$ cat config.mk
export PLATFORM = ihp-sg13g2
export DESIGN_NAME = match_referee
export DESIGN_NICKNAME = d
export VERILOG_FILES = /design/src/rtl/nidhogg_pkg.sv /design/src/rtl/round_timer.sv /design/src/rtl/match_referee.sv
export SDC_FILE = /design/constraint.sdc
export NUM_CORES = 1
export LEC_CHECK = 0
export BUFFER_PORTS_ARGS = -buffer_cell sg13g2_buf_2
export CAP_MARGIN = 20
export CORE_ASPECT_RATIO = 0.6
export CORE_MARGIN = 17
export CORE_UTILIZATION = 52
export CTS_CLUSTER_SIZE = 6
export DETAILED_ROUTE_END_ITERATION = 16
export PLACE_DENSITY = 0.85
export SLEW_MARGIN = 20
export SYNTH_ARGS = -nofsm -noshare
export SYNTH_HDL_FRONTEND = slang
export SYNTH_SLANG_ARGS = --single-unit
$ cat constraint.sdc
create_clock -name clk -period 1.32 [get_ports clk]
set_clock_uncertainty 0.15 [all_clocks]
set_input_delay 0.264 -clock clk [delete_from_list [all_inputs] [get_ports clk]]
set_output_delay 0.264 -clock clk [all_outputs]
set_load 0.005 [all_outputs]
$ cat src/rtl/nidhogg_pkg.sv
// Shared types for the duel referee: FSM state encoding, player ids and a
// saturating score increment.
package nidhogg_pkg;

  typedef enum logic [2:0] {
    IDLE,
    START,
    FIGHT,
    POINT,
    DONE
  } referee_state_t;

  localparam logic [1:0] NONE = 2'd0;
  localparam logic [1:0] P1   = 2'd1;
  localparam logic [1:0] P2   = 2'd2;

  function automatic logic [1:0] sat_inc(input logic [1:0] value, input logic [1:0] limit);
    return (value >= limit) ? limit : value + 2'd1;
  endfunction

endpackage

$ cat src/rtl/round_timer.sv
// Per-round countdown: frame ticks are divided down to whole seconds and
// time_left counts toward zero while enabled.
module round_timer #(
  parameter int ROUND_SECONDS = 60,
  parameter int FPS           = 60
) (
  input  logic       clk,
  input  logic       rst_n,
  input  logic       load,
  input  logic       enable,
  input  logic       frame_tick,
  output logic [6:0] time_left,
  output logic       expired
);

  localparam int              FW         = (FPS > 1) ? $clog2(FPS) : 1;
  localparam int              LAST_INT   = FPS - 1;
  localparam logic [FW-1:0]   LAST_FRAME = LAST_INT[FW-1:0];
  localparam logic [6:0]      RELOAD     = ROUND_SECONDS[6:0];

  logic [FW-1:0] frame_cnt;

  // load beats a coincident tick so the fresh round starts on a clean second
  always_ff @(posedge clk or negedge rst_n) begin
    if (!rst_n) begin
      frame_cnt <= '0;
      time_left <= RELOAD;
    end else if (load) begin
      frame_cnt <= '0;
      time_left <= RELOAD;
    end else if (enable && frame_tick) begin
      if (frame_cnt == LAST_FRAME) begin
        frame_cnt <= '0;
        if (time_left != 7'd0) begin
          time_left <= time_left - 7'd1;
        end
      end else begin
        frame_cnt <= frame_cnt + 1'b1;
      end
    end
  end

  assign expired = (time_left == 7'd0);

endmodule

$ cat src/rtl/match_referee.sv
// Duel referee: tracks points, freeze periods and round time, and declares
// the match winner once a player reaches ROUNDS_TO_WIN.
module match_referee
  import nidhogg_pkg::*;
#(
  parameter int ROUNDS_TO_WIN = 3,
  parameter int FREEZE_FRAMES = 90,
  parameter int ROUND_SECONDS = 60,
  parameter int FPS           = 60
) (
  input  logic       clk,
  input  logic       rst_n,
  input  logic       game_active,
  input  logic       frame_tick,
  input  logic       p1_hit,
  input  logic       p2_hit,
  output logic       win,
  output logic [1:0] winner,
  output logic [1:0] p1_score,
  output logic [1:0] p2_score,
  output logic [6:0] time_left,
  output logic       freeze,
  output logic       respawn
);

  localparam int             FCW           = (FREEZE_FRAMES > 0) ? $clog2(FREEZE_FRAMES + 1) : 1;
  localparam logic [FCW:0]   FREEZE_TARGET = FREEZE_FRAMES[FCW:0];
  localparam logic [1:0]     WIN_SCORE     = ROUNDS_TO_WIN[1:0];

  referee_state_t state;
  logic           ga_prev;
  logic [FCW-1:0] freeze_cnt;
  logic [FCW:0]   freeze_sum;
  logic           freeze_done;
  logic           ga_rise;
  logic           lone_p1;
  logic           lone_p2;
  logic           double_touch;
  logic [1:0]     p1_next;
  logic [1:0]     p2_next;
  logic           timer_expired;
  logic           enter_start;
  logic           fight_to_point;
  logic           timer_load;
  logic           timer_enable;

  assign ga_rise      = game_active & ~ga_prev;
  assign lone_p1      = p1_hit & ~p2_hit;
  assign lone_p2      = p2_hit & ~p1_hit;
  assign double_touch = p1_hit & p2_hit;
  assign p1_next      = sat_inc(p1_score, WIN_SCORE);
  assign p2_next      = sat_inc(p2_score, WIN_SCORE);
  assign freeze_sum   = {1'b0, freeze_cnt} + {{FCW{1'b0}}, frame_tick};
  assign freeze_done  = (freeze_sum >= FREEZE_TARGET);

  // The timer must reload on the same edge that enters START or POINT.
  assign enter_start    = (state == IDLE) && ga_rise;
  assign fight_to_point = (state == FIGHT) && game_active &&
                          (double_touch ||
                           (lone_p1 && (p1_next != WIN_SCORE)) ||
                           (lone_p2 && (p2_next != WIN_SCORE)) ||
                           (!p1_hit && !p2_hit && timer_expired));
  assign timer_load     = enter_start | fight_to_point;
  assign timer_enable   = (state == FIGHT);

  round_timer #(
    .ROUND_SECONDS(ROUND_SECONDS),
    .FPS          (FPS)
  ) u_round_timer (
    .clk       (clk),
    .rst_n     (rst_n),
    .load      (timer_load),
    .enable    (timer_enable),
    .frame_tick(frame_tick),
    .time_left (time_left),
    .expired   (timer_expired)
  );

  // ga_prev resets high so a game_active already high at reset release needs a fresh edge
  always_ff @(posedge clk or negedge rst_n) begin
    if (!rst_n) begin
      state      <= IDLE;
      ga_prev    <= 1'b1;
      freeze_cnt <= '0;
      p1_score   <= 2'd0;
      p2_score   <= 2'd0;
      winner     <= NONE;
      win        <= 1'b0;
      freeze     <= 1'b1;
      respawn    <= 1'b0;
    end else begin
      ga_prev <= game_active;
      respawn <= 1'b0;
      case (state)
        IDLE: begin
          freeze <= 1'b1;
          if (ga_rise) begin
            state      <= START;
            p1_score   <= 2'd0;
            p2_score   <= 2'd0;
            winner     <= NONE;
            respawn    <= 1'b1;
            freeze_cnt <= FCW'(frame_tick);
          end
        end
        START, POINT: begin
          if (!game_active) begin
            state      <= IDLE;
            freeze     <= 1'b1;
            freeze_cnt <= '0;
          end else if (freeze_done) begin
            state      <= FIGHT;
            freeze     <= 1'b0;
            freeze_cnt <= '0;
          end else if (frame_tick) begin
            freeze_cnt <= freeze_cnt + 1'b1;
          end
        end
        FIGHT: begin
          if (!game_active) begin
            state  <= IDLE;
            freeze <= 1'b1;
          end else if (lone_p1) begin
            p1_score <= p1_next;
            freeze   <= 1'b1;
            if (p1_next == WIN_SCORE) begin
              state  <= DONE;
              win    <= 1'b1;
              winner <= P1;
            end else begin
              state      <= POINT;
              respawn    <= 1'b1;
              freeze_cnt <= FCW'(frame_tick);
            end
          end else if (lone_p2) begin
            p2_score <= p2_next;
            freeze   <= 1'b1;
            if (p2_next == WIN_SCORE) begin
              state  <= DONE;
              win    <= 1'b1;
              winner <= P2;
            end else begin
              state      <= POINT;
              respawn    <= 1'b1;
              freeze_cnt <= FCW'(frame_tick);
            end
          end else if (double_touch || timer_expired) begin
            state      <= POINT;
            freeze     <= 1'b1;
            respawn    <= 1'b1;
            freeze_cnt <= FCW'(frame_tick);
          end
        end
        DONE: begin
          if (!game_active) begin
            state <= IDLE;
            win   <= 1'b0;
          end
        end
        default: begin
          state  <= IDLE;
          freeze <= 1'b1;
          win    <= 1'b0;
        end
      endcase
    end
  end

endmodule

# [Word level (Yosys, flattened, before mapping)]
# Cells that the tools add are included.
[word_totals] mem_count=0 in_bits=6 ramBits=0 latch_bits=0 wordCells=153 out_inout_bits=16 regBits=33 romBits=0
[op_classes] magnitude_cmp=3 mul=0 n_reduce_logical=32 addsub=6 mux=67 div=0 eq_ne=24 n_shift=0 bitwise_logic=10
[ops] op="$mux 7" count=14
[ops] op="$mux 3" count=10
[ops] op="$mux 2" count=13
[ops] op="$pmux 7 s3" count=1
[ops] op="$mux 1" count=19
[ops] op="$mux 6" count=3
[ops] op="$ne 2x2->1 const B" count=8
[ops] op="$ne 3x3->1 const B" count=5
[ops] op="$ne 4x4->1 const B" count=3
[ops] op="$pmux 2 s2" count=3
[ops] op="$pmux 3 s4" count=1
[ops] op="$reduce_and 6->1" count=2
[ops] op="$add 7x1->8" count=1
[ops] op="$ge 8x7->1 const B" count=1
[ops] op="$logic_and 1x1->1" count=8
[ops] op="$reduce_and 4->1" count=2
[ops] op="$reduce_bool 2->1" count=4
[ops] op="$add 7x1->7 const B" count=1
[ops] op="$logic_not 7->1" count=1
[ops] op="$reduce_and 7->1" count=1
[ops] op="$reduce_bool 7->1" count=1
[ops] op="$sub 7x1->7 const B" count=1
[ops] op="$add 6x1->6 const B" count=1
[ops] op="$eq 3x2->1 const B" count=2
[ops] op="20 further kinds" count=36

# [Logic depth before layout (Yosys ltp)]
# Gate-level depths: netlist of run 1.
[depth] depth_word=11 ltp_mapped=7 mapped_depth_nobuf=5

# [Hierarchy]
# Synthesis of run 1 repeated with hierarchy kept, for this count alone.
[hier_totals] hier_cells=207 hier_area_um2=3313.0
[modules_own_cells] module="match_referee" n_inst=1 cells_per_inst=132 seq_area_each_um2=979.8 area_each_um2=2053.8
[modules_own_cells] module="round_timer" n_inst=1 cells_per_inst=75 seq_area_each_um2=636.9 area_each_um2=1259.2

# [Least setup slack after synthesis of run 1]
# No wires, ideal clock.
[synth_timing] path_type="register to register" from="register state[2]" to="register u_round_timer.time_left[4]" n_path_buf=1 synth_period_minus_slack_ns=1.342 required_time_ns=1.050 arrival_time_ns=1.073 setup_slack_ns=-0.022 stages_incl_launch_ff=7 cell_sequence="dfrbpq_1 nand2b_2 nand2b_2 or3_1 o21ai_1 buf_8 nor2_2"
[synth_between] elab_chain_len=6 elab_cells_between_ends=12
[synth_lines] item="from (decl)" line="match_referee.sv:30" rtl="referee_state_t state;"
[synth_lines] item="from (signal assigned)" line="match_referee.sv:82" rtl="state <= IDLE;"
[synth_lines] item="from (signal assigned)" line="match_referee.sv:98" rtl="state <= START;"
[synth_lines] item="from (signal assigned)" line="match_referee.sv:108" rtl="state <= IDLE;"
[synth_lines] item="$eq 3x2->1" line="match_referee.sv:58, match_referee.sv:64"
[synth_lines] item="$logic_and 1x1->1 (2 in a row)" line="match_referee.sv:58" rtl="assign fight_to_point = (state == FIGHT) && game_active &&"
[synth_lines] item="$or 1x1->1" line="match_referee.sv:63" rtl="assign timer_load = enter_start | fight_to_point;"
[synth_lines] item="$reduce_bool 2->1 (no line)"
[synth_lines] item="$reduce_and 3->1 (no line)"
[synth_lines] item="to (signal assigned)" line="round_timer.sv:35" rtl="time_left <= time_left - 7'd1;"
[synth_lines] item="to (decl)" line="round_timer.sv:12" rtl="output logic [6:0] time_left,"
# Several ways; a longest one is shown, not always the timed one.
# A chain may end at the register's enable or synchronous reset.

# [Final worst setup path of run 1]
[layout_timing] from="register u_round_timer.time_left[6]" to="register freeze_cnt[3]"
[layout_between] elab_chain_len=4
[layout_lines] item="$logic_not 7->1" line="round_timer.sv:43" rtl="assign expired = (time_left == 7'd0);"
[layout_lines] item="$logic_or 1x1->1" line="match_referee.sv:147" rtl="end else if (double_touch || timer_expired) begin"
[layout_lines] item="$ne 4x4->1 (no line)"
[layout_lines] item="$reduce_and 7->1 (no line)"
[layout_lines] item="to (signal assigned)" line="match_referee.sv:133" rtl="freeze_cnt <= FCW'(frame_tick);"
[layout_lines] item="to (signal assigned)" line="match_referee.sv:145" rtl="freeze_cnt <= FCW'(frame_tick);"
[layout_lines] item="to (signal assigned)" line="match_referee.sv:151" rtl="freeze_cnt <= FCW'(frame_tick);"
[layout_lines] item="to (decl)" line="match_referee.sv:32" rtl="logic [FCW-1:0] freeze_cnt;"
# No other way between the ends.

==> reports/qor.csv, run 1 <==
metric,value,unit
status,"finished, violations left",
violations,negative setup slack,
dp_cells,278,
rsz0062_at_grt,true,
slowest_stage,or4_1,
core-area,0.00585,mm²
synth.top_cell.area_share,48.0,%
first_pass_iters,4,
clock_latency,0.23,ns
nWellTaps,0,
peakVddDrop,0.00622,V
vias_per_cell,5.97,
avgSynthCellArea,16.0,µm²
syn_nets,217,
setup_slack,-0.0713,ns
drc_errors,0,
antenna_found_initial,0,
hold_end,ga_prev$_DFF_PN1_,
maxSlewHeadroom,89.6,%
synth_area_leaders,"dfrbpq_1 48%, o21ai_1 5.7%, nor2_1 3.2%",
grt_pass1_wl,11400,µm
min_period_over_period,105,%
rr_worst_depth,8,
clockBufferDepth,2,
io_pins,22,
yosysSeqAreaShare,48.0,%
cts.clk_slew.worst_paths,0.04,ns
dieWidth,138,µm
p_total,2.44,mW
grt_max_degree,9,
crit_type,reg -> reg,
port_buffers,21,
synth_cells,211,
setup_viol,8,
first_iter_violations,194,
rrSetupSlack,-0.07,ns
hold_viol,0,
first_global_vias,1895,
hold_slack,0.0537,ns
crit_buf_inv,3,
start_util,57.6,%
worst_slew_pin_slew,0.260,ns
hold_class,in -> reg,
crit_path_max_incr_delay,0.21,ns
cts_inserted_buffers,9,
synth_seq_cells,33,
final_core_util,74.8,%
critPathArrivalTime,1.35,ns
holdPathStages,2,
wl_per_cell,22.8,µm
synth_area_leader_cell,dfrbpq_1,
crit_top_cell,buf_1,
powerDensity,557,mW/mm²
drive_gt1_share,23.4,%
period_needed,1.39,ns
htreeDepth,3,
yosysUniqueCellTypes,34,
num_rows,15,
clkSinkCount,33,
num-nets-final,317,
cts_root_buffer,buf_4,
cts_tree,done,
ys_warn_count,1,
maxSlewViolCount,0,
cp.required,1.28,ns
path_cells,nand3b_1 > or4_1 > buf_1 > a221oi_1 > buf_4 > buf_1 > o21ai_1 > a21o_1,
dieArea,0.0133,mm²
fin_cells,316,
p_leak,122,nW
crit_family,buffers and inverters,
syn_area,0.00337,mm²
ys.flop_type,dfrbpq_1,
worstReg2RegStart,u_round_timer.time_left[6]$_DFFE_PN0P_,
ant_nets,0,
crit_fanout,8,
syn2layout_area_growth,29.9,%
die_h,96.3,µm
fmax,719,MHz
cap_violations,0,
num_vias,1885,
track_usage,7.60,%
min_from,game_active,
end_kind,flip-flop,
pre_cts_slack,-0.0596,ns
drv_fanout,0,
timing.rr.end,freeze_cnt[3]$_DFFE_PN0P_,
grt_overflow,0,
routed_wl,7200,µm
hold_buffers,0,
diodes,0,
gp_congestion,0.475,
dp.final_hpwl,5080,µm
cp-start-kind,flip-flop,
==> worst max-delay path by stage <==
| stage | startpoint | end | slack (ns) | cells past startpoint |
|---|---|---|---|---|
| 2_1_floorplan | state[2]$_DFFE_PN0P_ | u_round_timer.time_left[4]$_DFFE_PN1P_ | -0.005 | 6 |
| 3_3_place_gp | game_active | freeze_cnt[4]$_DFFE_PN0P_ | -0.04 | 6 |
| 3_5_place_dp | p2_hit | state[0]$_DFFE_PN0P_ | -0.06 | 7 |
| 4_1_cts | u_round_timer.time_left[6]$_DFFE_PN0P_ | state[0]$_DFFE_PN0P_ | -0.05 | 7 |
| 5_1_grt | u_round_timer.time_left[2]$_DFFE_PN1P_ | freeze_cnt[5]$_DFFE_PN0P_ | -0.12 | 8 |
| 6_report | u_round_timer.time_left[6]$_DFFE_PN0P_ | freeze_cnt[3]$_DFFE_PN0P_ | -0.07 | 8 |
==> registers in the layout, summed over array words and instances (netlist names) <==
signal                   count
freeze_cnt                   7
u_round_timer.time_left      7
u_round_timer.frame_cnt      6
state                        3
p1_score                     2
p2_score                     2
winner                       2
freeze                       1
ga_prev                      1
respawn                      1
win                          1
==> stage by stage <==
stage | cell area, µm² | setup TNS [ns]
after floorplan | 3370 | -0.0254
after global placement | 3890 | -0.120
after detailed placement | 3890 | -0.575
after CTS | 4200 | -0.179
after global routing | 4370 | -1.38
final | 4370 | -0.310
==> cell type report <==
class / instances / area (µm²)
multi-input cells: 155 / 1670
fillers: 245 / 1480
inverters: 17 / 94.3
clock inverters: 7 / 38.1
flip-flops and latches: 33 / 1620
repair buffers: 95 / 818
clock buffers: 9 / 131
==> cells in the final DEF (no fill, tap or decap), types with 5 or more instances in the layout <==
cell type	synthesis	routed
a21o_1	7	7
a21oi_1	8	8
a22oi_1	5	5
and2_1	6	6
buf_1	4	57
buf_2	1	32
buf_4	0	12
dfrbpq_1	33	30
inv_1	16	23
nand2_1	11	10
nand2b_1	8	8
nand3_1	9	9
nand3b_1	6	6
nor2_1	15	13
nor2_2	6	8
nor2b_1	5	5
nor3_1	11	8
nor4_2	2	6
o21ai_1	21	21
xor2_1	5	5
==> report_power, final <==
group	internal (mW)	total [mW]	switching, mW
clock network	0.265	0.521	0.255
logic	0.198	0.414	0.217
registers	1.46	1.50	0.0447
total	1.92	2.44	0.517
==> layer usage <==
layer,vias to the layer above,wire length (µm),GRT usage [%]
Metal5,-,0,0
Metal4,0,377,0.251
Metal3,69,3350,12.8
Metal2,856,3470,18.1
Metal1,960,-,-
==> what timing repair did <==
| item | 4_1_cts | 5_1_grt |
|---|---|---|
| pin swaps | 13 | 14 |
| setup buffers | 7 | 15 |
| setup endpoints to repair | 16 | 26 |
| gates resized for setup | 12 | 14 |
==> cells by family after synthesis <==
kind of cell | count (synthesis) | synth area share [%]
buffers and inverters | 23 | 4.63
AND/OR/NAND/NOR | 100 | 28.9
XOR/XNOR | 8 | 3.45
AO/OA/AOI/OAI | 44 | 13.4
multiplexers | 3 | 1.62
flip-flops | 33 | 48.0
==> cell usage after synthesis, types with 6 or more instances <==
cell,n
dfrbpq_1,33
o21ai_1,21
inv_1,16
nor2_1,15
nand2_1,11
nor3_1,11
nand3_1,9
a21oi_1,8
nand2b_1,8
a21o_1,7
nor4_1,7
and2_1,6
nand3b_1,6
nor2_2,6
Power figures use the tool's default switching activity.
==> inputs of run 2 (changes only) <==
--- a/config.mk
+++ b/config.mk
@@ -12,7 +12,7 @@
 export CORE_UTILIZATION = 52
 export CTS_CLUSTER_SIZE = 6
 export DETAILED_ROUTE_END_ITERATION = 16
-export PLACE_DENSITY = 0.85
+export PLACE_DENSITY_LB_ADDON = 0.05
 export SLEW_MARGIN = 20
 export SYNTH_ARGS = -nofsm -noshare
 export SYNTH_HDL_FRONTEND = slang
==> run 2 against run 1 <==
The flow still finishes with violations (negative setup slack). Sequential power barely moved. Total power shrank 1.9%. Sequential share of layout area grew 1.0 points. Via count is 1.9% lower. Flip-flop and latch count did not move. Non-clock buffer count shrank 11. Maximum frequency is 3.7% higher. Hold slack improved by 0.063 ns. Setup slack gained 0.050 ns.
==> reports/qor.csv, run 2 (synthesis results as in run 1) <==
metric,value,unit
syn2layout_area_growth,26.2,%
pre_cts_slack,-0.0557,ns
dieArea,0.0133,mm²
dp_cells,276,
diodes,0,
final_common_cell,buf_1,
vias_per_cell,6.07,
p_comb_share,15.5,%
drc_errors,0,
cell_internal_pwr,1.89,mW
hold_buffers,0,
setup_viol,2,
crit_fanout,8,
first_global_vias,1855,
p_total,2.39,mW
ant_nets,0,
placed_area,0.00389,mm²
seqPwrFrac,62.8,%
first_iter_violations,148,
hold_slack,0.117,ns
cts_root_buffer,buf_4,
htreeDepth,3,
core-area,0.00585,mm²
final_area,0.00425,mm²
cts_tree,done,
critPathArrivalTime,1.30,ns
hold_viol,0,
first_pass_iters,4,
metal3_length,3340,µm
end_kind,flip-flop,
maxSlewViolCount,0,
start_util,57.6,%
wl_per_cell,22.4,µm
hold_class,in -> async,
num_vias,1850,
grt_pass1_wl,10900,µm
p_sw_share,21.1,%
port_buffers,21,
antenna_found_initial,0,
wl_metal2,3050,µm
status,"finished, violations left",
rsz0062_at_grt,true,
maxSlewHeadroom,90.4,%
p_leak,122,nW
period_needed,1.34,ns
fin_cells,305,
grt_overflow,0,
setup_slack,-0.0213,ns
worst_slew_pin_slew,0.241,ns
clock_latency,0.23,ns
p_switching,505,µW
cp-start-kind,flip-flop,
num_rows,15,
cts_inserted_buffers,9,
fmax,746,MHz
cp.required,1.28,ns
drv_fanout,0,
powerDensity,563,mW/mm²
top_regs,"freeze_cnt: 7 flops, u_round_timer.time_left: 7 flops, u_round_timer.frame_cnt: 6 flops",
cts.clk_slew.worst_paths,0.04,ns
pwr-share-clk,21.8,%
clockBufferDepth,2,
num-nets-final,306,
track_usage,7.35,%
wl_metal4,412,µm
dp.final_hpwl,5150,µm
drive_gt1_share,23.3,%
nWellTaps,0,
grt_max_degree,9,
io_pins,22,
routed_wl,6840,µm
cap_violations,0,
final_cell_mix,"48 x buf_1, 32 x buf_2, 31 x dfrbpq_1",
min_period_over_period,102,%
crit_type,reg -> reg,
dieWidth,138,µm
die_h,96.3,µm
violations,negative setup slack,
peakVddDrop,0.00624,V
gp_congestion,0.500,
clkSinkCount,33,
run 2: power by group through the flow:
stage	Clock [mW]	Combinational, mW	Sequential [mW]
floorplan	0	0.190	1.51
global placement	0	0.329	1.51
detailed placement	0	0.338	1.51
CTS	0.530	0.349	1.50
global route	0.576	0.402	1.51
finish	0.521	0.369	1.50
run 2: area by class of cell:
type,instances,area (µm²)
inverters,17,94.3
repair buffers,84,697
clock inverters,7,38.1
multi-input cells,155,1670
flip-flops and latches,33,1620
clock buffers,9,131
fillers,271,1600
run 2: stage by stage:
| stage | util (%) | setup TNS [ns] |
|---|---|---|
| after floorplan | - | -0.0254 |
| after global placement | 66.4 | -0.774 |
| after detailed placement | 66.4 | -0.738 |
| after CTS | 70.2 | -0.0200 |
| after global routing | 72.6 | -1.36 |
| final | 72.6 | -0.0313 |
run 2: critical path: stages, from the launching register on:
cell	delay [ns]
dfrbpq_1	0.18
nand3b_1	0.13
or4_1	0.21
buf_1	0.09
and2_1	0.08
o21ai_1	0.15
buf_4	0.18
nand2b_1	0.08
run 2: path summary, 6_finish.rpt:
check	from	to	slack [ns]	depth (start not counted)
worst min register to register	freeze$_DFFE_PN1P_	freeze$_DFFE_PN1P_	0.15	2
min in group clk	game_active	ga_prev$_DFF_PN1_	0.15	3
worst max-delay path	u_round_timer.time_left[6]$_DFFE_PN0P_	state[0]$_DFFE_PN0P_	-0.02	7
max in group asynchronous	rst_n	u_round_timer.frame_cnt[5]$_DFFE_PN0P_	0.62	2
worst min-delay path	rst_n	win$_DFFE_PN0P_	0.12	1
worst max register to register	u_round_timer.time_left[6]$_DFFE_PN0P_	state[0]$_DFFE_PN0P_	-0.02	7
run 2: layer usage:
| layer | vias to the layer above | GRT usage (%) | part of all wire (%) |
|---|---|---|---|
| Metal4 | 6 | 0.322 | 6.0 |
| Metal3 | 75 | 12.9 | 49 |
| Metal1 | 945 | - | - |
| Metal5 | - | 0 | 0.67 |
| Metal2 | 824 | 16.8 | 45 |
run 2: what timing repair did:
item                                    4_1_cts  5_1_grt
pin swaps                                     3       17
endpoints found under the setup margin       21       26
resized for setup                             1       15
setup buffers                                 6        9
==> inputs of run 3 (changes only) <==
--- a/config.mk
+++ b/config.mk
@@ -5,11 +5,11 @@
 export SDC_FILE = /design/constraint.sdc
 export NUM_CORES = 1
 export LEC_CHECK = 0
+export ABC_AREA = 1
 export BUFFER_PORTS_ARGS = -buffer_cell sg13g2_buf_2
 export CAP_MARGIN = 20
-export CORE_ASPECT_RATIO = 0.6
 export CORE_MARGIN = 17
-export CORE_UTILIZATION = 52
+export CORE_UTILIZATION = 53
 export CTS_CLUSTER_SIZE = 6
 export DETAILED_ROUTE_END_ITERATION = 16
 export PLACE_DENSITY_LB_ADDON = 0.05
==> run 3 against run 2 <==
The run now ends clean. Count of clock-buffer cells in the layout stayed put. Die area is 2.4% lower. Non-clock buffer count fell by 37. Sequential share of layout area increased by 2.6 points. Total power up 19%. First-iteration DRC count decreased by 76%. Register-to-register slack improved by 0.06 ns. Cell count up 0.33%. Combinational power up 73%. Critical path depth is 1 higher. Sequential power rose by 12%. Synthesized cell count up 16%. Largest power group unchanged. Highest routed layer is now Metal4.
==> reports/qor.csv, run 3 <==
metric,value,unit
status,"finished, final reports clean",
final_area,0.00398,mm²
synth_commonest_cells,"70 x nand2_1, 33 x dfrbpq_1, 32 x nor2_1, 24 x inv_1",
placed_area,0.00377,mm²
cts_tree,done,
diodes,0,
p_total,2.84,mW
crit_family,simple AND/OR/NAND/NOR gates,
wl_per_cell,17.9,µm
synth.top_cell.area_share,47.8,%
min_period_over_period,97.1,%
yosysSeqAreaShare,47.8,%
worst_slew_pin_slew,0.237,ns
path_cells,inv_4 > nand3_1 > nor2_2 > nand2_2 > nor2_2 > nand3_1 > o21ai_1 > nor2_1,
synth.most_common_cell,nand2_1,
critPathArrivalTime,1.24,ns
die_h,114,µm
htreeDepth,3,
final_core_util,66.5,%
first_global_vias,1644,
top_regs,"freeze_cnt: 7 flops, u_round_timer.time_left: 7 flops, u_round_timer.frame_cnt: 6 flops",
hold_viol,0,
gp_congestion,0.453,
crit_path_max_incr_delay,0.21,ns
syn2layout_area_growth,17.7,%
p_comb_share,22.5,%
maxSlewHeadroom,90.6,%
dieArea,0.0130,mm²
cts_inserted_buffers,9,
grt_pass1_wl,9020,µm
rsz0062_at_grt,true,
clock_latency,0.22,ns
pwr-share-clk,18.2,%
io_pins,22,
dp.final_hpwl,4340,µm
track_usage,6.36,%
maxSlewViolCount,0,
crit_type,reg -> reg,
cap_violations,0,
syn_nets,251,
first_iter_violations,36,
synth_seq_cells,33,
wl_metal2,3020,µm
antenna_found_initial,0,
vias_per_cell,5.34,
first_pass_iters,4,
nWellTaps,0,
ant_nets,0,
wl_metal4,44,µm
powerDensity,713,mW/mm²
drv_fanout,0,
p_leak,142,nW
setup_slack,0.0378,ns
start_util,56.5,%
final_cell_mix,"69 x nand2_1, 31 x inv_1, 31 x nor2_1",
ys_warn_count,1,
avgSynthCellArea,13.8,µm²
setup_viol,0,
cp.required,1.28,ns
cell_internal_pwr,2.13,mW
core-area,0.00599,mm²
seqPwrFrac,59.2,%
cp-start-kind,flip-flop,
crit_buf_inv,1,
metal3_length,2430,µm
grt_overflow,0,
hold_buffers,0,
pre_cts_slack,-0.0381,ns
slowest_stage,dfrbpq_2,
peakVddDrop,0.0154,V
yosysUniqueCellTypes,25,
num-nets-final,307,
routed_wl,5490,µm
cts.clk_slew.worst_paths,0.04,ns
p_sw_share,24.7,%
drc_errors,0,
hold_slack,0.122,ns
num_vias,1633,
period_needed,1.28,ns
crit_fanout,5,
synth_area_leaders,"dfrbpq_1 48%, nand2_1 15%, nor2_1 6.9%",
clkSinkCount,33,
ys.flop_type,dfrbpq_1,
port_buffers,21,
num_rows,20,
dieWidth,114,µm
hold_class,in -> async,
clockBufferDepth,2,
final_common_cell,nand2_1,
syn_area,0.00338,mm²
grt_max_degree,9,
end_kind,flip-flop,
p_switching,701,µW
drive_gt1_share,17.6,%
synth_area_leader_cell,dfrbpq_1,
synth_cells,245,
cts_root_buffer,buf_4,
fmax,780,MHz
## run 3: changes by cell type in the layout (fill, tap and decap cells not counted), sizes merged, moves of 4 or more
cell	previous run	this run
nand2	11	73
buf	93	56
nor2	21	36
o21ai	21	10
inv	24	34
nor4	9	0
a21o	7	0
and2	6	1
nand2b	10	5
nand4	2	7
nor3	11	6
a22oi	5	1
nand3b	6	2
## run 3: final timing paths
| path | startpoint | endpoint | slack (ns) | depth (start not counted) |
|---|---|---|---|---|
| max | state[0]$_DFFE_PN0P_ | u_round_timer.time_left[5]$_DFFE_PN1P_ | 0.04 | 8 |
| max reg2reg | state[0]$_DFFE_PN0P_ | u_round_timer.time_left[5]$_DFFE_PN1P_ | 0.04 | 8 |
| min reg2reg | win$_DFFE_PN0P_ | win$_DFFE_PN0P_ | 0.14 | 2 |
| max in group asynchronous | rst_n | u_round_timer.time_left[4]$_DFFE_PN1P_ | 0.60 | 2 |
| min in group clk | game_active | ga_prev$_DFF_PN1_ | 0.12 | 3 |
| min | rst_n | freeze_cnt[4]$_DFFE_PN0P_ | 0.12 | 1 |
## run 3: area by class of cell
class	instances	area [µm²]
sequential	33	1620
clock inverter	7	38.1
multi-input combinational	183	1620
timing repair buffer	47	412
inverter	27	160
clock buffer	9	131
fill	316	2010
## run 3: stage by stage
step                      TNS (ns)  std cells
after floorplan                  0        245
after global placement     -0.0178        289
after detailed placement    -0.197        289
after CTS                        0        305
after global routing       -0.0530        306
final                            0        306
## run 3: metal layers
layer	track usage, %	share of wire (%)
Metal2	15.7	55
Metal3	10.4	44
Metal4	0	0.80
Metal5	0	0
## run 3: repair_timing
item,in CTS,in global routing
endpoints found under the hold margin,0,0
endpoints found under the setup margin,0,25
gates resized for setup,0,9
setup buffers,0,1
## run 3: power by group through the flow
| stage | clock network, mW | registers, mW | logic [mW] |
|---|---|---|---|
| after floorplan | 0 | 1.68 | 0.375 |
| after global placement | 0 | 1.69 | 0.622 |
| after detailed placement | 0 | 1.69 | 0.627 |
| after CTS | 0.531 | 1.68 | 0.631 |
| after global routing | 0.577 | 1.70 | 0.720 |
| final | 0.517 | 1.68 | 0.639 |
## run 3: worst reg2reg max path: stages, from the launching register on
cell and delay, ns:
dfrbpq_2 0.21, inv_4 0.04, nand3_1 0.17, nor2_2 0.10, nand2_2 0.06, nor2_2 0.11, nand3_1 0.13, o21ai_1 0.14
nor2_1 0.06
## run 3: cells by family (layout without fill, tap and decap cells)
| family | after synthesis | count (layout) | share of synthesized area, % |
|---|---|---|---|
| xor gates and xnor gates | 11 | 11 | 4.72 |
| muxes | 1 | 1 | 0.536 |
| buffers and inverters | 29 | 90 | 5.15 |
| DFF | 33 | 33 | 47.8 |
| AOI/OAI and AO/OA | 23 | 23 | 6.38 |
| and+or+nand+nor | 148 | 148 | 35.4 |
